[src/rtl/ffbank_pkg.sv]
// Shared types for the flip-flop bank arbiter: opcodes, FSM states and the
// per-bit next-state rule used by every bank cell.
package ffbank_pkg;

    typedef enum logic [1:0] {
        HOLD   = 2'b00,
        LOAD   = 2'b01,
        TOGGLE = 2'b10,
        CLEAR  = 2'b11
    } op_e;

    typedef enum logic [1:0] {
        IDLE   = 2'b00,
        GRANT  = 2'b01,
        COMMIT = 2'b10,
        ACK    = 2'b11
    } state_e;

    // Next value of one bank bit: D for LOAD, T for TOGGLE, 0 for CLEAR.
    function automatic logic cell_next(input op_e mode, input logic q, input logic d);
        logic n;
        case (mode)
            LOAD:    n = d;
            TOGGLE:  n = q ^ d;
            CLEAR:   n = 1'b0;
            default: n = q;
        endcase
        return n;
    endfunction

endpackage

[src/rtl/ffbank_cell.sv]
// One bank bit: enabled D/T/clear flip-flop with complementary outputs.
module ffbank_cell
    import ffbank_pkg::*;
(
    input  logic clk,
    input  logic rstn,
    input  logic en,
    input  op_e  mode,
    input  logic d,
    output logic q,
    output logic qbar
);

    logic r_q;

    // Bit state: cleared on reset, updated only while enabled.
    always_ff @(posedge clk or negedge rstn) begin
        if (!rstn)
            r_q <= 1'b0;
        else if (en)
            r_q <= cell_next(mode, r_q, d);
    end

    assign q    = r_q;
    assign qbar = ~r_q;

endmodule

[src/rtl/ffbank_arbiter.sv]
// Round-robin arbiter granting requesters one at a time write access to a
// shared flip-flop bank. Sequence per op: GRANT -> COMMIT (bank write) -> ACK.
// Optional parity output enabled by defining FFBANK_PARITY_EN.
module ffbank_arbiter
    import ffbank_pkg::*;
#(
    parameter int NUM_REQ = 4,
    parameter int WIDTH   = 8
) (
    input  logic                     clk,
    input  logic                     rstn,
    input  logic [NUM_REQ-1:0]       req,
    input  logic [2*NUM_REQ-1:0]     op,
    input  logic [WIDTH*NUM_REQ-1:0] data,
    output logic [NUM_REQ-1:0]       gnt,
    output logic [NUM_REQ-1:0]       ack,
    output logic [WIDTH-1:0]         q,
    output logic [WIDTH-1:0]         qbar,
    output logic                     busy
`ifdef FFBANK_PARITY_EN
    ,
    output logic                     parity
`endif
);

    localparam int IW = (NUM_REQ > 1) ? $clog2(NUM_REQ) : 1;
    localparam logic [NUM_REQ-1:0] ONE = {{(NUM_REQ-1){1'b0}}, 1'b1};

    state_e             r_state, w_state_nxt;
    logic [IW-1:0]      r_ptr;
    logic [IW-1:0]      r_win;
    logic [NUM_REQ-1:0] r_gnt, r_ack;
    op_e                r_op;
    logic [WIDTH-1:0]   r_data;

    logic               w_sel_vld;
    logic [IW-1:0]      w_sel;
    logic               w_ld_gnt, w_ld_ack;
    logic               w_commit;

    function automatic logic [IW-1:0] rr_idx(input logic [IW-1:0] base, input int k);
        int s;
        s = (int'(base) + k) % NUM_REQ;
        return IW'(s);
    endfunction

    // Round-robin pick starting at the pointer; in ACK the finishing winner
    // is skipped so a requester still holding req cannot win twice in a row.
    always_comb begin
        w_sel_vld = 1'b0;
        w_sel     = '0;
        for (int k = 0; k < NUM_REQ; k++) begin
            if (!w_sel_vld && req[rr_idx(r_ptr, k)] &&
                !(r_state == ACK && rr_idx(r_ptr, k) == r_win)) begin
                w_sel_vld = 1'b1;
                w_sel     = rr_idx(r_ptr, k);
            end
        end
    end

    // FSM next state and one-cycle load strobes for grant/ack.
    always_comb begin
        w_state_nxt = r_state;
        w_ld_gnt    = 1'b0;
        w_ld_ack    = 1'b0;
        case (r_state)
            IDLE: begin
                if (w_sel_vld) begin
                    w_state_nxt = GRANT;
                    w_ld_gnt    = 1'b1;
                end
            end
            GRANT:  w_state_nxt = COMMIT;
            COMMIT: begin
                w_state_nxt = ACK;
                w_ld_ack    = 1'b1;
            end
            ACK: begin
                if (w_sel_vld) begin
                    w_state_nxt = GRANT;
                    w_ld_gnt    = 1'b1;
                end else begin
                    w_state_nxt = IDLE;
                end
            end
            default: w_state_nxt = IDLE;
        endcase
    end

    // State register.
    always_ff @(posedge clk or negedge rstn) begin
        if (!rstn)
            r_state <= IDLE;
        else
            r_state <= w_state_nxt;
    end

    // Grant/ack pulses, winner index and round-robin pointer.
    always_ff @(posedge clk or negedge rstn) begin
        if (!rstn) begin
            r_gnt <= '0;
            r_ack <= '0;
            r_win <= '0;
            r_ptr <= '0;
        end else begin
            r_gnt <= w_ld_gnt ? (ONE << w_sel) : '0;
            r_ack <= w_ld_ack ? (ONE << r_win) : '0;
            if (w_ld_gnt) begin
                r_win <= w_sel;
                r_ptr <= (w_sel == IW'(NUM_REQ - 1)) ? '0 : w_sel + 1'b1;
            end
        end
    end

    // Capture the winner's op/data at the end of GRANT; requester may
    // change or drop them afterwards.
    always_ff @(posedge clk or negedge rstn) begin
        if (!rstn) begin
            r_op   <= HOLD;
            r_data <= '0;
        end else if (r_state == GRANT) begin
            r_op   <= op_e'(op[int'(r_win)*2 +: 2]);
            r_data <= data[int'(r_win)*WIDTH +: WIDTH];
        end
    end

    assign w_commit = (r_state == COMMIT);

    generate
        for (genvar b = 0; b < WIDTH; b++) begin : g_bit
            ffbank_cell u_cell (
                .clk  (clk),
                .rstn (rstn),
                .en   (w_commit),
                .mode (r_op),
                .d    (r_data[b]),
                .q    (q[b]),
                .qbar (qbar[b])
            );
        end
    endgenerate

`ifdef FFBANK_PARITY_EN
    logic r_parity;

    // Parity of the value being written, so it lands with the new q:
    // XOR of a toggled vector is XOR(q) ^ XOR(mask).
    always_ff @(posedge clk or negedge rstn) begin
        if (!rstn)
            r_parity <= 1'b0;
        else if (w_commit) begin
            case (r_op)
                LOAD:    r_parity <= ^r_data;
                TOGGLE:  r_parity <= (^q) ^ (^r_data);
                CLEAR:   r_parity <= 1'b0;
                default: r_parity <= ^q;
            endcase
        end
    end

    assign parity = r_parity;
`endif

    assign gnt  = r_gnt;
    assign ack  = r_ack;
    assign busy = (r_state != IDLE);

endmodule

[config.mk]
export PLATFORM = ihp-sg13g2
export DESIGN_NAME = ffbank_arbiter
export DESIGN_NICKNAME = d
export VERILOG_FILES = /design/src/rtl/ffbank_pkg.sv /design/src/rtl/ffbank_cell.sv /design/src/rtl/ffbank_arbiter.sv
export SDC_FILE = /design/constraint.sdc
export NUM_CORES = 1
export LEC_CHECK = 0
export BUFFER_PORTS_ARGS = -buffer_cell sg13g2_buf_4
export CAP_MARGIN = 20
export CORE_MARGIN = 20
export CORE_UTILIZATION = 41
export DETAILED_ROUTE_END_ITERATION = 10
export PLACE_DENSITY = 0.76
export SETUP_SLACK_MARGIN = 0.5
export SYNTH_ARGS = -nofsm -noshare
export SYNTH_HDL_FRONTEND = slang
export SYNTH_SLANG_ARGS = --single-unit
[constraint.sdc]
create_clock -name clk -period 2.5 [get_ports clk]
set_input_delay 0 -clock clk [delete_from_list [all_inputs] [get_ports clk]]
set_output_delay 0 -clock clk [all_outputs]
set_load 0.05 [all_outputs]
[ihp-sg13g2_excerpts/config.mk]
# From ihp-sg13g2/config.mk (excerpt)
# The design's config.mk overrides what is set with ?=.
export DONT_USE_CELLS += \
sg13g2_lgcp_1 \
sg13g2_sighold \
sg13g2_slgcp_1 \
sg13g2_dfrbp_2
export IO_PLACER_V ?= Metal2
export IO_PLACER_H ?= Metal3
export CORE_MARGIN ?= 17.5
export PLACE_DENSITY ?= 0.65
export MIN_ROUTING_LAYER    ?= Metal2
export MAX_ROUTING_LAYER    ?= Metal5
[ihp-sg13g2_excerpts/tech.lef]
# From ihp-sg13g2/lef/sg13g2_tech.lef (excerpt)
LAYER Metal1
  TYPE ROUTING ;
  DIRECTION HORIZONTAL ;
  PITCH 0.42 ;
  WIDTH 0.16 ;
END Metal1
LAYER Metal2
  TYPE ROUTING ;
  DIRECTION VERTICAL ;
  PITCH 0.48 ;
  WIDTH 0.20 ;
END Metal2
LAYER Metal3
  TYPE ROUTING ;
  DIRECTION HORIZONTAL ;
  PITCH 0.42 ;
  WIDTH 0.20 ;
END Metal3
LAYER Metal4
  TYPE ROUTING ;
  DIRECTION VERTICAL ;
  PITCH 0.48 ;
  WIDTH 0.20 ;
END Metal4
LAYER Metal5
  TYPE ROUTING ;
  DIRECTION HORIZONTAL ;
  PITCH 0.42 ;
  WIDTH 0.20 ;
END Metal5
# From ihp-sg13g2/lef/sg13g2_stdcell.lef (excerpt)
SITE CoreSite
  CLASS CORE ;
  SIZE 0.48 BY 3.78 ;
END CoreSite
[ihp-sg13g2_excerpts/setRC.tcl]
# From ihp-sg13g2/setRC.tcl (excerpt)
# kohm/um and pF/um, for estimates until the routed wires are extracted.
set_layer_rc -layer Metal2 -resistance 2.53519E-03 -capacitance 1.69121E-04
set_layer_rc -layer Metal3 -resistance 1.54329E-03 -capacitance 1.82832E-04
set_layer_rc -layer Metal4 -resistance 6.31424E-04 -capacitance 1.66454E-04
set_layer_rc -layer Metal5 -resistance 6.84051E-04 -capacitance 8.57431E-05
set_wire_rc -signal -resistance 2.07259E-03 -capacitance 1.73072E-04
set_wire_rc -clock -resistance 2.48603E-03 -capacitance 1.44812E-04
[ihp-sg13g2_excerpts/cells.lib]
/* An excerpt, not the whole library; the values are those that the flow read. It holds, for a
   selection of cell families, the type with the most instances after synthesis of the first run. It
   also covers part of the worst setup path after synthesis of the first run. Delay tables are given
   for some arcs of that path, cut to the rows and columns near its slews and loads. Of an arc's
   conditions, only those that set its delay on the path are kept. Other cells, attributes and
   tables are omitted. */
/* ihp-sg13g2/lib/sg13g2_stdcell_typ_1p20V_25C.lib */
library (sg13g2_stdcell_typ_1p20V_25C) {
  delay_model : table_lookup;
  capacitive_load_unit (1,pf);
  leakage_power_unit : "1pW";
  time_unit : "1ns";
  voltage_unit : "1V";
  input_threshold_pct_fall : 50;
  input_threshold_pct_rise : 50;
  nom_temperature : 25;
  nom_voltage : 1.2;
  output_threshold_pct_fall : 50;
  output_threshold_pct_rise : 50;
  slew_lower_threshold_pct_fall : 20;
  slew_lower_threshold_pct_rise : 20;
  slew_upper_threshold_pct_fall : 80;
  slew_upper_threshold_pct_rise : 80;
  operating_conditions (sg13g2_stdcell_typ_1p20V_25C) {
    process : 1;
    temperature : 25;
    voltage : 1.2;
  }
  lu_table_template (TIMING_DELAY_7x7ds1) {
    variable_1 : input_net_transition;
    variable_2 : total_output_net_capacitance;
  }
  cell (sg13g2_buf_1) {
    area : 7.2576;
    cell_leakage_power : 110.317;
    pin (X) {
      direction : "output";
      function : "A";
    }
    pin (A) {
      direction : "input";
      capacitance : 0.00226339;
    }
  }
  cell (sg13g2_dfrbpq_1) {
    area : 48.9888;
    cell_leakage_power : 510.516;
    pin (Q) {
      direction : "output";
      function : "IQ";
      timing () {
        related_pin : "CLK";
        timing_sense : non_unate;
        timing_type : rising_edge;
        cell_rise (TIMING_DELAY_7x7ds1) {
          index_1 ("0.0186, 0.0966");
          index_2 ("0.001, 0.0234, 0.039");
          values ( \
            "0.156312, 0.221556, 0.264872", \
            "0.193883, 0.259702, 0.303134" \
          );
        }
      }
    }
    pin (CLK) {
      direction : "input";
      capacitance : 0.00276968;
    }
    pin (D) {
      direction : "input";
      capacitance : 0.00141962;
    }
    pin (RESET_B) {
      direction : "input";
      capacitance : 0.00508666;
    }
    ff (IQ,IQN) {
      clear : "RESET_B'";
      clocked_on : "CLK";
      next_state : "D";
    }
  }
  cell (sg13g2_mux2_2) {
    area : 19.9584;
    pin (X) {
      direction : "output";
      function : "(!S*A0)+(S*A1)";
      timing () {
        related_pin : "S";
        timing_sense : negative_unate;
        timing_type : combinational;
        when : "(A0 * !A1)";
        cell_fall (TIMING_DELAY_7x7ds1) {
          index_1 ("0.0186, 0.0966, 0.174");
          index_2 ("0.001, 0.0468, 0.078");
          values ( \
            "0.15996, 0.238554, 0.27659", \
            "0.193317, 0.272163, 0.310003", \
            "0.214624, 0.293276, 0.331283" \
          );
        }
      }
    }
    pin (A0) {
      direction : "input";
      capacitance : 0.00277208;
    }
    pin (A1) {
      direction : "input";
      capacitance : 0.00287527;
    }
    pin (S) {
      direction : "input";
      capacitance : 0.00504218;
    }
  }
  cell (sg13g2_nor2_1) {
    area : 7.2576;
    cell_leakage_power : 82.9235;
    pin (Y) {
      direction : "output";
      function : "!(A+B)";
    }
    pin (A) {
      direction : "input";
      capacitance : 0.00304068;
    }
    pin (B) {
      direction : "input";
      capacitance : 0.00291906;
    }
  }
  cell (sg13g2_o21ai_1) {
    area : 9.072;
    cell_leakage_power : 126.64;
    pin (Y) {
      direction : "output";
      function : "!((A1+A2)*B1)";
    }
    pin (A1) {
      direction : "input";
      capacitance : 0.00337155;
    }
    pin (A2) {
      direction : "input";
      capacitance : 0.0033406;
    }
    pin (B1) {
      direction : "input";
      capacitance : 0.00320963;
    }
  }
  cell (sg13g2_or3_1) {
    area : 12.7008;
    pin (X) {
      direction : "output";
      function : "(A+B+C)";
      timing () {
        related_pin : "A";
        timing_sense : positive_unate;
        timing_type : combinational;
        cell_rise (TIMING_DELAY_7x7ds1) {
          index_1 ("0.0186, 0.0966, 0.174");
          index_2 ("0.001, 0.0234");
          values ( \
            "0.0645564, 0.132197", \
            "0.105442, 0.173477", \
            "0.133239, 0.202366" \
          );
        }
      }
    }
    pin (A) {
      direction : "input";
      capacitance : 0.00259423;
    }
    pin (B) {
      direction : "input";
      capacitance : 0.00252763;
    }
    pin (C) {
      direction : "input";
      capacitance : 0.00240308;
    }
  }
  cell (sg13g2_xor2_1) {
    area : 14.5152;
    pin (X) {
      direction : "output";
      function : "(A^B)";
      timing () {
        related_pin : "B";
        timing_sense : positive_unate;
        timing_type : combinational;
        when : "!A";
        cell_rise (TIMING_DELAY_7x7ds1) {
          index_1 ("0.0186, 0.0966, 0.174");
          index_2 ("0.001, 0.0234");
          values ( \
            "0.0748588, 0.203347", \
            "0.106176, 0.236836", \
            "0.127468, 0.258204" \
          );
        }
      }
    }
    pin (A) {
      direction : "input";
      capacitance : 0.00574527;
    }
    pin (B) {
      direction : "input";
      capacitance : 0.00513561;
    }
  }
}
# After elaboration in Yosys (flattened, before gate mapping)
# Index checks and enable logic that the tools add are counted.
[totals] word_cells=111 output_inout_bits=25 inputBits=46 reg_bits=32
[classes] n_lt_le_gt_ge=4 shift=4 bitwise=16 n_eq_ne=12 addsub=4 mux=33 n_reduce_logical=23
[op_table] op="$shiftx A32 B6 Y8" count=1
[op_table] op="$pmux W1 S3" count=8
[op_table] op="$lt A2 B3 Y1 const B" count=4
[op_table] op="$mux W1" count=12
[op_table] op="$mux W2" count=6
[op_table] op="$logic_and A1 B1 Y1" count=11
[op_table] op="$eq A2 B2 Y1 const B" count=5
[op_table] op="$bmux W1 S2" count=4
[op_table] op="$eq A2 B2 Y1" count=4
[op_table] op="$mux W4" count=2
[op_table] op="$not A1 Y1" count=8
[op_table] op="$pmux W2 S4" count=1
[op_table] op="$shiftx A8 B4 Y2" count=1
[op_table] op="$shl A1 B2 Y4 const A" count=2
[op_table] op="$xor A1 B1 Y1" count=8
[op_table] op="$logic_not A1 Y1" count=7
[op_table] op="$add A2 B1 Y2 const B" count=2
[op_table] op="$add A2 B2 Y2 const B" count=2
[op_table] op="$eq A2 B1 Y1 const B" count=2
[op_table] op="$reduce_bool A3 Y1" count=1
[op_table] op="$logic_not A2 Y1" count=1
[op_table] op="$ne A2 B2 Y1 const B" count=1
[op_table] op="$reduce_and A2 Y1" count=1
[op_table] op="$reduce_bool A2 Y1" count=1
[op_table] op="$reduce_or A2 Y1" count=1

# Longest topological paths before layout
# Gate-level depths: netlist of the first run.
[logic_depth] word_depth=20 ltp_mapped=9 depth_no_buf=7

# Hierarchy
# From an unflattened synthesis of the first run, not the netlist that was laid out.
[hier_totals] cells_unflattened=207 area_unflattened_um2=3748.5
[by_module_without_submodules] module="ffbank_arbiter" seq_area_each_um2=1175.7 cells_each=135 n_inst=1 area_each_um2=2776.0
[by_module_without_submodules] module="ffbank_cell" seq_area_each_um2=49.0 cells_each=9 n_inst=8 area_each_um2=121.6

# Least setup slack after synthesis of the first run
# OpenSTA, ideal clock, no wires.
[synth_timing] path_type="flip-flop to flip-flop" start="reg r_win[1]" end="reg r_ptr[1]" stages_incl_launch_ff=9 arrival_time_ps=1348 setup_slack_ps=1037 period_less_slack_ps=1463 n_path_buf=1 required_ps=2385 setup_ps=115 cell_sequence="dfrbpq_1 > buf_16 > xor2_1 > mux2_2 > a22oi_1 > o21ai_1 > a221oi_1 > and2_1 > or3_1"
[synth_between] elab_chain_cells=19 word_cells_on_any_way=35 cone_classes="add/sub: 1; eq/ne: 5; mux: 11; reduce/logical: 18"
[synth_lines] item="start: declaration" line_no="ffbank_arbiter.sv:31" rtl="logic [IW-1:0] r_win;"
[synth_lines] item="start signal: assignment" line_no="ffbank_arbiter.sv:109" rtl="r_win <= w_sel;"
[synth_lines] item="$eq A2 B2 Y1" line_no="ffbank_arbiter.sv:54" rtl="!(r_state == ACK && rr_idx(r_ptr, k) == r_win)) begin"
[synth_lines] item="$logic_and A1 B1 Y1" line_no="ffbank_arbiter.sv:54"
[synth_lines] item="$logic_not A1 Y1" line_no="ffbank_arbiter.sv:54"
[synth_lines] item="$logic_and A1 B1 Y1" line_no="ffbank_arbiter.sv:53" rtl="if (!w_sel_vld && req[rr_idx(r_ptr, k)] &&"
[synth_lines] item="$mux W1" line_no="ffbank_arbiter.sv:53"
[synth_lines] item="$logic_not A1 Y1" line_no="ffbank_arbiter.sv:53"
[synth_lines] item="$logic_and A1 B1 Y1 (2 in series)" line_no="ffbank_arbiter.sv:53"
[synth_lines] item="$mux W1" line_no="ffbank_arbiter.sv:53"
[synth_lines] item="$logic_not A1 Y1" line_no="ffbank_arbiter.sv:53"
[synth_lines] item="$logic_and A1 B1 Y1 (2 in series)" line_no="ffbank_arbiter.sv:53"
[synth_lines] item="$mux W1" line_no="ffbank_arbiter.sv:53"
[synth_lines] item="$logic_not A1 Y1" line_no="ffbank_arbiter.sv:53"
[synth_lines] item="$logic_and A1 B1 Y1 (2 in series)" line_no="ffbank_arbiter.sv:53"
[synth_lines] item="$mux W2 / $mux W1 (equally long branches)" line_no="ffbank_arbiter.sv:53"
[synth_lines] item="$add A2 B1 Y2, or another cell as far along" line_no="ffbank_arbiter.sv:110" rtl="r_ptr <= (w_sel == IW'(NUM_REQ - 1)) ? '0 : w_sel + 1'b1;"
[synth_lines] item="$mux W2 / $mux W1 (equally long branches)"
[synth_lines] item="end signal: assignment" line_no="ffbank_arbiter.sv:110"
[synth_lines] item="end: declaration" line_no="ffbank_arbiter.sv:30" rtl="logic [IW-1:0] r_ptr;"
# Parallel ways exist; a longest one is shown, timed or not.
# A chain may end at the register's enable or synchronous reset.

# Worst setup path after layout of the first run
# Ends and elaborated chain as after synthesis.

# Use of the excerpt's cells after synthesis of the first run
[synth_cell_usage] cell="dfrbpq_1" count=32 total_area_um2=1567.6
[synth_cell_usage] cell="buf_1" count=27 total_area_um2=196.0
[synth_cell_usage] cell="o21ai_1" count=26 total_area_um2=235.9
[synth_cell_usage] cell="nor2_1" count=18 total_area_um2=130.6
[synth_cell_usage] cell="mux2_2" count=1 total_area_um2=20.0
[synth_cell_usage] cell="xor2_1" count=1 total_area_um2=14.5
[synth_cell_usage] cell="or3_1" count=1 total_area_um2=12.7
[synth_cell_usage] cell="types not in the excerpt (22)" count=138 total_area_um2=1726.9
[synth_cell_usage] cell="all cells" count=244 total_area_um2=3904.2

# Worst setup path after synthesis of the first run, arc by arc
# OpenSTA, ideal clock, no wires.
[synth_launch] path_type="flip-flop to flip-flop" launch_clk_at_ns=0.0000
[synth_path_arcs] cell="dfrbpq_1" pins="CLK to Q" edge_in_out="rise to rise" input_transition_ns=0.0000 fanout=1 load_pF=0.0173 arc_delay_ns=0.1948
[synth_path_arcs] cell="buf_16" pins="A to X" edge_in_out="rise to rise" input_transition_ns=0.0798 fanout=7 load_pF=0.0452 arc_delay_ns=0.0944
[synth_path_arcs] cell="xor2_1" pins="B to X" edge_in_out="rise to rise" input_transition_ns=0.0279 fanout=5 load_pF=0.0167 arc_delay_ns=0.1691
[synth_path_arcs] cell="mux2_2" pins="S to X" edge_in_out="rise to fall" input_transition_ns=0.1661 fanout=4 load_pF=0.0116 arc_delay_ns=0.2307
[synth_path_arcs] cell="a22oi_1" pins="A2 to Y" edge_in_out="fall to rise" input_transition_ns=0.0498 fanout=4 load_pF=0.0118 arc_delay_ns=0.1374
[synth_path_arcs] cell="o21ai_1" pins="A1 to Y" edge_in_out="rise to fall" input_transition_ns=0.1403 fanout=1 load_pF=0.0030 arc_delay_ns=0.0923
[synth_path_arcs] cell="a221oi_1" pins="A2 to Y" edge_in_out="fall to rise" input_transition_ns=0.0511 fanout=4 load_pF=0.0105 arc_delay_ns=0.2164
[synth_path_arcs] cell="and2_1" pins="B to X" edge_in_out="rise to rise" input_transition_ns=0.2002 fanout=2 load_pF=0.0040 arc_delay_ns=0.1376
[synth_path_arcs] cell="or3_1" pins="A to X" edge_in_out="rise to rise" input_transition_ns=0.0360 fanout=1 load_pF=0.0014 arc_delay_ns=0.0749
[synth_path_end] arrival_time_ns=1.3476 required_ns=2.3846 setup_slack_ns=1.0370

==> flow_metrics.tcl, run 1 <==
set metrics [dict create \
    areaGrowthSynthToFinish_pct 26.7 \
    n_tap_cell 0 \
    port_buffers 70 \
    dp_slack_ns 0.744 \
    ys_seq_area_frac 0.402 \
    critPathMaxFanout 8 \
    cts.sinks 32 \
    postLayoutCellArea_mm2 0.00495 \
    endpoint_kind "flop" \
    clock_latency_ns 0.22 \
    drive_gt1_frac 0.256 \
    grt_setup_unrepaired "no" \
    fin_crit_sh 0.715 \
    cts_buffers 9 \
    swShare 0.371 \
    timing.slew.headroom 0.847 \
    p_comb_frac 0.536 \
    synth_area_mm2 0.00390 \
    synth_flop_cell "dfrbpq_1" \
    totalWireLength_mm 8.84 \
    vias_per_cell 6.24 \
    postCtsSetupBuffers 0 \
    synth.top_cell.area_share 0.402 \
    synthTopCellsByArea "dfrbpq_1 (40%), mux4_1 (9.8%), mux2_1 (7.0%), o21ai_1 (6.0%), buf_1 (5.0%)" \
    ys_ff_latch 32 \
    synth_warnings 1 \
    tns_ns 0 \
    die_h_um 138 \
    start_util 0.426 \
    cts.reportedPaths.clkPinSlew_ns 0.04 \
    first_global_vias 1955 \
    hp-class "input port to flop" \
    whs_ns 0.136 \
    fillCellCount 521 \
    cp-start-kind "flop" \
    min_period_ns 1.79 \
    metal4_usage 0 \
    switchingPower_mw 1.09 \
    pin_count 71 \
    seqPwrFrac 0.379 \
    dieArea_mm2 0.0189 \
    setup-violations-final 0 \
    diodes 0 \
    cts_root_buf "buf_4" \
    wl_per_cell_um 28.2 \
    grt_busiest_layer "Metal2" \
    yosysTopAreaCell "dfrbpq_1" \
    synth_cell_types 29 \
    p_clk_frac 0.085 \
    grt_use_total 0.0648 \
    vias 1954 \
    dieWidth_um 138 \
    max-vdd-ir-drop_v 0.00514 \
    grt_overflow 0 \
    clock_skew_ns 0.00365 \
    crit_chain "buf_1 -> xnor2_1 -> o21ai_1 -> or2_1 -> a21o_1 -> a221oi_1 -> and2_1 -> or3_1" \
    worst_path_max_delay_cell "buf_1" \
    rows 25 \
    drv_fanout 0 \
    grt_max_degree 9 \
    grt_use_metal2 0.175 \
    p_leak_nw 295 \
    drc 0 \
    fin_nets 361 \
    dpl-instance-area_mm2 0.00480 \
    intPower_mw 1.84 \
    arrival_ns 1.89 \
    power_density_mw_per_mm2 593 \
    syn_inst 244 \
    grt_antenna_before_repair 0 \
    ant_nets 0 \
    critPathKind "flop to flop" \
    cts_buffer_depth 2 \
    slowest_delay_ns 0.30 \
    finalMaxSlewViolations 0 \
    cts_resized 0 \
    grt_pass1_wl_mm 13.7 \
    synth_nets 290 \
    status "complete, no violations" \
    use_metal3 0.0948 \
    setup_slack_ns 0.712 \
    dr.pass1.iters 4 \
    max-cap-violations 0 \
    cp.required_ns 2.60 \
    dp_hpwl_mm 7.24 \
    fp.coreArea_mm2 0.00916 \
    power_mw 2.93 \
    cts_tree "done" \
    h-tree-depth 3 \
    place.gp.congestion 0.560 \
    drtIter0Drc 97 \
    fmax_ghz 0.559 \
    ctsHoldBuffers 1 \
    hold_viol_final 0 \
    avgSynthCellArea_um2 16.0 \
    worst_pin_slew_ns 0.383 \
]
==> worst max-delay path, delay by kind of cell, from the launching register on <==
family                    cells  cell delay [ns]
and+or+nand+nor               3             0.37
DFF                           1             0.19
buffers and inverters         1             0.30
AOI/OAI and AO/OA             3             0.53
xor gates and xnor gates      1             0.29
==> power groups by stage <==
stage	Combinational (mW)	Clock, mW	Sequential [mW]
finish	1.57	0.249	1.11
global route	1.69	0.277	1.14
CTS	1.57	0.255	1.11
detailed placement	1.56	0	1.12
global placement	1.53	0	1.11
floorplan	1.20	0	1.12
==> cells by family (layout without fill, tap and decap cells) <==
logic type | Yosys count | count (layout) | share of synthesized area
AO/OA/AOI/OAI | 62 | 62 | 0.161
XOR/XNOR | 2 | 2 | 0.00744
buffers and inverters | 46 | 115 | 0.0888
flip-flops | 32 | 32 | 0.402
multiplexers | 26 | 26 | 0.172
AND/OR/NAND/NOR | 76 | 76 | 0.169
==> layout make-up <==
class                           instances  area, um2  share of cell area
Multi-Input combinational cell        166       1990               0.402
Sequential cell                        32       1570               0.317
Inverter                               16       87.1              0.0176
Timing Repair Buffer                   90       1170               0.237
Clock buffer                            9        131              0.0264
==> sequential cells by signal, summed over array words and instances, names as in the netlist <==
register,count
r_op,2
r_win,2
ack,4
r_ptr,2
g_bit.u_cell.q,8
gnt,4
r_data,8
r_state,2
==> path summary, 6_finish.rpt <==
| check | start | to | slack (ns) | cells past startpoint |
|---|---|---|---|---|
| worst max-delay path | r_win[1] | r_ptr[1] | 0.71 | 8 |
| worst min-delay path | data[23] | r_data[7] | 0.14 | 3 |
| worst max register to register | r_win[1] | r_ptr[1] | 0.71 | 8 |
| worst min register to register | r_data[0] | r_data[0] | 0.34 | 1 |
| max in group asynchronous | rstn | gnt[0] | 1.37 | 5 |
| min in group asynchronous | rstn | g_bit[2].u_cell.q | 0.36 | 2 |
==> per-stage QoR <==
| stage | util | std cells |
|---|---|---|
| 6_report | 0.540 | 313 |
| 4_1_cts | 0.540 | 313 |
| 3_5_place_dp | 0.524 | 303 |
| 2_1_floorplan | - | 244 |
| 5_1_grt | 0.540 | 313 |
| 3_3_place_gp | 0.524 | 303 |
==> Yosys cell counts (2+ instances only) <==
master / instances
or2_1: 3
a21oi_1: 14
buf_1: 27
a221oi_1: 4
mux2_1: 15
buf_2: 2
nor3_1: 3
nand3_1: 11
dfrbpq_1: 32
nand2_1: 11
nor2_1: 18
nor2b_1: 13
inv_1: 16
nor4_1: 2
and2_1: 8
nand2b_1: 2
a21o_1: 7
o21ai_1: 26
mux4_1: 10
a22oi_1: 11
==> cells in the final DEF, fill, tap and decap left out, types with 2 or more instances in the layout <==
cell type,instances
inv_1,16
nand2b_1,2
and2_1,8
buf_4,79
mux2_1,15
nor2b_1,13
nor2_1,18
nand2_1,11
or2_1,3
a21oi_1,14
dfrbpq_1,32
mux4_1,10
a22oi_1,11
nor3_1,3
a21o_1,7
buf_1,19
nor4_1,2
nand3_1,11
a221oi_1,4
o21ai_1,26
==> metal layers <==
layer,wire [um],vias up
Metal2,4860,884
Metal4,231,0
Metal5,0,-
Metal1,-,1024
Metal3,3750,46
No activity file was read; power rests on OpenSTA's default activity.
==> run 2, diff against run 1 <==
==> constraint.sdc (replaced) <==
create_clock -name clk -period 1.76 [get_ports clk]
set_input_delay 0 -clock clk [delete_from_list [all_inputs] [get_ports clk]]
set_output_delay 0 -clock clk [all_outputs]
set_load 0.05 [all_outputs]
==> flow_metrics.tcl, run 2 (synthesis results as in run 1) <==
set metrics [dict create \
    min_period_ns 1.47 \
    cp-start-kind "flop" \
    h-tree-depth 3 \
    whs_endpoint "r_data[6]" \
    multi_input_area_mm2 0.00200 \
    timing.slew.headroom 0.909 \
    vias 2059 \
    top_layer_used "Metal5" \
    cts.reportedPaths.clkPinSlew_ns 0.04 \
    dp_slack_ns 0.163 \
    cts.sinks 32 \
    diodes 0 \
    cp_num_buf_inv 2 \
    cp.required_ns 1.86 \
    setup-violations-final 0 \
    rows 25 \
    fillCellCount 503 \
    wl_metal3_mm 3.70 \
    final_cell_mix "buf_4 (79), buf_1 (40), dfrbpq_1 (29)" \
    dieWidth_um 138 \
    setup_slack_ns 0.293 \
    crit_family "compound AO/OA/AOI/OAI gates" \
    clock_skew_ns 0.00785 \
    first_global_vias 1994 \
    fp.coreArea_mm2 0.00916 \
    critPathKind "flop to flop" \
    p_leak_nw 285 \
    regToRegSetupSlack_ns 0.29 \
    rr_worst_depth 8 \
    placedCellCount 307 \
    grt_max_degree 9 \
    worst_pin_slew_ns 0.228 \
    crit_chain "xor2_1 -> mux2_2 -> a21o_1 -> nand4_1 -> buf_1 -> o21ai_1 -> buf_1 -> a21o_1" \
    layout_commonest_cell "buf_4" \
    drc 0 \
    cts_buffer_depth 2 \
    endpoint_kind "flop" \
    hold_path_depth 3 \
    grt_setup_unrepaired "yes" \
    min_from "data[22]" \
    critPathMaxFanout 7 \
    slowest_delay_ns 0.24 \
    fmax_ghz 0.682 \
    vias_per_cell 5.99 \
    power_density_mw_per_mm2 857 \
    clock_latency_ns 0.22 \
    cts_buffers 9 \
    hold_viol_final 0 \
    fin_cells 344 \
    place.gp.congestion 0.551 \
    dp_hpwl_mm 7.34 \
    drtIter0Drc 123 \
    die_h_um 138 \
    wl_per_cell_um 26.5 \
    wl_metal4_um 349 \
    finalMaxSlewViolations 0 \
    whs_ns 0.138 \
    totalWireLength_mm 9.12 \
    grt_antenna_before_repair 0 \
    cts_root_buf "buf_4" \
    grt_use_total 0.0651 \
    seqCellArea_mm2 0.00157 \
    cts_tree "done" \
    tns_ns 0 \
    dieArea_mm2 0.0189 \
    reg2reg_from "r_ptr[1]" \
    utilization 0.570 \
    start_util 0.426 \
    arrival_ns 1.56 \
    drv_fanout 0 \
    grt_overflow 0 \
    dr.pass1.iters 4 \
    ant_nets 0 \
    port_buffers 70 \
    max-vdd-ir-drop_v 0.00608 \
    postLayoutCellArea_mm2 0.00522 \
    grt_pass1_wl_mm 13.7 \
    reg2reg_to "r_ptr[0]" \
    drt-metal2-wl_mm 5.07 \
    fin_crit_sh 0.833 \
    worst_path_max_delay_cell "dfrbpq_2" \
    drive_gt1_frac 0.285 \
    pin_count 71 \
    fin_nets 385 \
    hp-class "input port to flop" \
    power_mw 4.48 \
    status "complete, no violations" \
    max-cap-violations 0 \
    n_tap_cell 0 \
    cp_num_cells 8 \
    areaGrowthSynthToFinish_pct 33.8 \
    dpl-instance-area_mm2 0.00483 \
]
-- run 2: timing repair --
item                       CTS  global route
hold endpoints to repair     4             0
setup endpoints to repair   14            22
resized for setup            5            12
cloned                       0             0
setup buffers               11             9
hold buffers                 1             0
pin swaps                    9             9
-- run 2: how the worst max path moves through the flow --
| stage | from | endpoint |
|---|---|---|
| after floorplan | r_win[1] | r_ptr[1] |
| after global placement | r_ptr[1] | r_ptr[1] |
| after detailed placement | r_ptr[1] | r_ptr[1] |
| after CTS | r_ptr[1] | gnt[0] |
| after global routing | r_ptr[1] | r_win[1] |
| final | r_ptr[1] | r_ptr[0] |
-- run 2: layer usage --
metal | vias to the layer above | track usage
Metal5 | - | 0
Metal4 | 2 | 0.00123
Metal3 | 77 | 0.0955
Metal2 | 900 | 0.174
Metal1 | 1080 | -
-- run 2: cell type report --
class | count | share of cell area
Multi-Input combinational cell | 166 | 0.383
Inverter | 16 | 0.0170
Clock buffer | 16 | 0.0347
Timing Repair Buffer | 114 | 0.264
Sequential cell | 32 | 0.301
-- run 2: worst register-to-register path, stage by stage (launching register included) --
cell and delay [ns]:
dfrbpq_2 0.24, xor2_1 0.19, mux2_2 0.17, a21o_1 0.11
nand4_1 0.16, buf_1 0.12, o21ai_1 0.14, buf_1 0.12
a21o_1 0.10
-- run 2: power by group --
part           total [mW]  internal [mW]  switching [mW]
Sequential           1.60           1.41           0.183
Combinational        2.48           1.19            1.29
Clock               0.404          0.231           0.173
==> run 3, diff against run 2 <==
--- a/config.mk
+++ b/config.mk
@@ -10,7 +10,7 @@
 export CORE_MARGIN = 20
 export CORE_UTILIZATION = 41
 export DETAILED_ROUTE_END_ITERATION = 10
-export PLACE_DENSITY = 0.76
+export PLACE_DENSITY = 0.79
 export SETUP_SLACK_MARGIN = 0.5
 export SYNTH_ARGS = -nofsm -noshare
 export SYNTH_HDL_FRONTEND = slang
==> constraint.sdc (replaced) <==
create_clock -name clk -period 1.3 [get_ports clk]
set_input_delay 0 -clock clk [delete_from_list [all_inputs] [get_ports clk]]
set_output_delay 0 -clock clk [all_outputs]
set_load 0.05 [all_outputs]
==> flow_metrics.tcl, run 3 (synthesis results as in run 1) <==
set metrics [dict create \
    cp_num_cells 11 \
    seqPwrFrac 0.318 \
    dp_slack_ns -0.201 \
    cts_buffers 9 \
    fin_crit_sh 1.15 \
    power_density_mw_per_mm2 1170 \
    totalWireLength_mm 10.1 \
    power_mw 6.77 \
    dr.pass1.iters 4 \
    cts_root_buf "buf_4" \
    ant_nets 0 \
    dp_hpwl_mm 7.81 \
    crit_top_cell "buf_1" \
    areaGrowthSynthToFinish_pct 47.6 \
    cts.reportedPaths.clkPinSlew_ns 0.04 \
    fillCellCount 460 \
    postLayoutCellArea_mm2 0.00576 \
    worst_pin_slew_ns 0.259 \
    dieWidth_um 138 \
    drv_fanout 0 \
    clock_latency_ns 0.22 \
    port_buffers 70 \
    worst_path_max_delay_cell "dfrbpq_2" \
    cts_buffer_depth 2 \
    vias 2229 \
    grt_max_degree 9 \
    setup_slack_ns -0.191 \
    final_cell_mix "buf_4 (81), buf_1 (53), dfrbpq_1 (27)" \
    timing.slew.headroom 0.897 \
    drtIter0Drc 152 \
    cts.sinks 32 \
    regToRegSetupSlack_ns -0.19 \
    fmax_ghz 0.671 \
    min_from "op[1]" \
    setup-violations-final 9 \
    cp.required_ns 1.40 \
    die_h_um 138 \
    violations "setup timing" \
    reg2reg_to "gnt[3]" \
    endpoint "gnt[3]" \
    hold_viol_final 0 \
    min_period_ns 1.49 \
    h-tree-depth 3 \
    pin_count 71 \
    wl_per_cell_um 27.0 \
    max-cap-violations 0 \
    clock_skew_ns 0.00463 \
    switchingPower_mw 2.41 \
    endpoint_kind "flop" \
    hp-class "input port to flop" \
    fin_nets 417 \
    layout_commonest_cell "buf_4" \
    slowest_delay_ns 0.21 \
    cts_tree "done" \
    grt_antenna_before_repair 0 \
    use_metal3 0.0966 \
    grt_use_total 0.0710 \
    status "complete, but fails checks" \
    drive_gt1_frac 0.325 \
    drc 0 \
    swShare 0.357 \
    cp-start-kind "flop" \
    max-vdd-ir-drop_v 0.00989 \
    fp.coreArea_mm2 0.00916 \
    reg2reg_from "r_ptr[1]" \
    diodes 0 \
    p_clk_frac 0.081 \
    grt_overflow 0 \
    n_tap_cell 0 \
    p_leak_nw 266 \
    critPathKind "flop to flop" \
    setup.worst_path.start "r_ptr[1]" \
    grt_setup_unrepaired "yes" \
    intPower_mw 4.36 \
    finalMaxSlewViolations 0 \
    critPathMaxFanout 4 \
    cp_num_buf_inv 5 \
    rows 25 \
    grt_busiest_layer "Metal2" \
    arrival_ns 1.60 \
    seqCellArea_mm2 0.00158 \
    multi_input_area_mm2 0.00203 \
    crit_chain "buf_1 -> buf_8 -> mux2_1 -> nand2_1 -> a22oi_1 -> buf_2 -> a21o_1 -> a221oi_1 -> buf_1 -> buf_1 -> nor2_1" \
    p_comb_frac 0.601 \
    start_util 0.426 \
    grt_use_metal2 0.201 \
    vias_per_cell 5.94 \
    rr_worst_depth 11 \
    dieArea_mm2 0.0189 \
    place.gp.congestion 0.560 \
    crit_family "buffers and inverters" \
    grt_pass1_wl_mm 15.2 \
    first_global_vias 2173 \
    dpl-instance-area_mm2 0.00511 \
    metal4_usage 0 \
]
[run 3: worst min path at each step]
stage	to	depth (start not counted)
CTS	r_op[1]	4
floorplan	ack[0]	0
detailed placement	g_bit[0].u_cell.q	1
global placement	g_bit[0].u_cell.q	1
global route	r_data[3]	3
finish	r_op[1]	4
[run 3: worst min-delay path, cell delays in order]
cell	delay [ns]
buf_4	0.06
mux4_1	0.18
nand2_2	0.04
o21ai_1	0.04
[run 3: area by class of cell]
class,instances,area share
Inverter,16,0.0151
Sequential cell,32,0.274
Multi-Input combinational cell,166,0.352
Timing Repair Buffer,146,0.330
Clock buffer,15,0.0302
[run 3: per-layer routing]
metal   routed length (um)  up-vias
Metal1                   -     1144
Metal2                5890     1022
Metal3                3840       63
Metal4                 394        0
Metal5                   0        -
[run 3: metrics by stage]
| step | setup TNS [ns] | instances | util | hold slack [ns] |
|---|---|---|---|---|
| 6_report | -1.25 | 375 | 0.629 | 0.131 |
| 5_1_grt | -1.98 | 375 | 0.629 | 0.122 |
| 3_5_place_dp | -0.976 | 343 | 0.558 | 0.210 |
| 3_3_place_gp | -0.730 | 343 | 0.558 | 0.211 |
| 2_1_floorplan | -0.176 | 244 | - | 0.0970 |
| 4_1_cts | -0.539 | 368 | 0.605 | 0.121 |
[run 3: timing repair]
item | CTS | global route
gates cloned | 0 | 0
setup buffers | 9 | 7
setup endpoints to repair | 33 | 32
hold buffers | 1 | 0
resized for setup | 35 | 19
pin swaps | 13 | 9
endpoints found under the hold margin | 3 | 0
[run 3: power by group through the flow]
stage | sequential [mW] | combinational [mW] | clock, mW
after floorplan | 2.15 | 2.33 | 0
after global placement | 2.12 | 3.29 | 0
after detailed placement | 2.14 | 3.38 | 0
after CTS | 2.14 | 3.72 | 0.557
after global routing | 2.19 | 4.34 | 0.599
final | 2.15 | 4.07 | 0.551
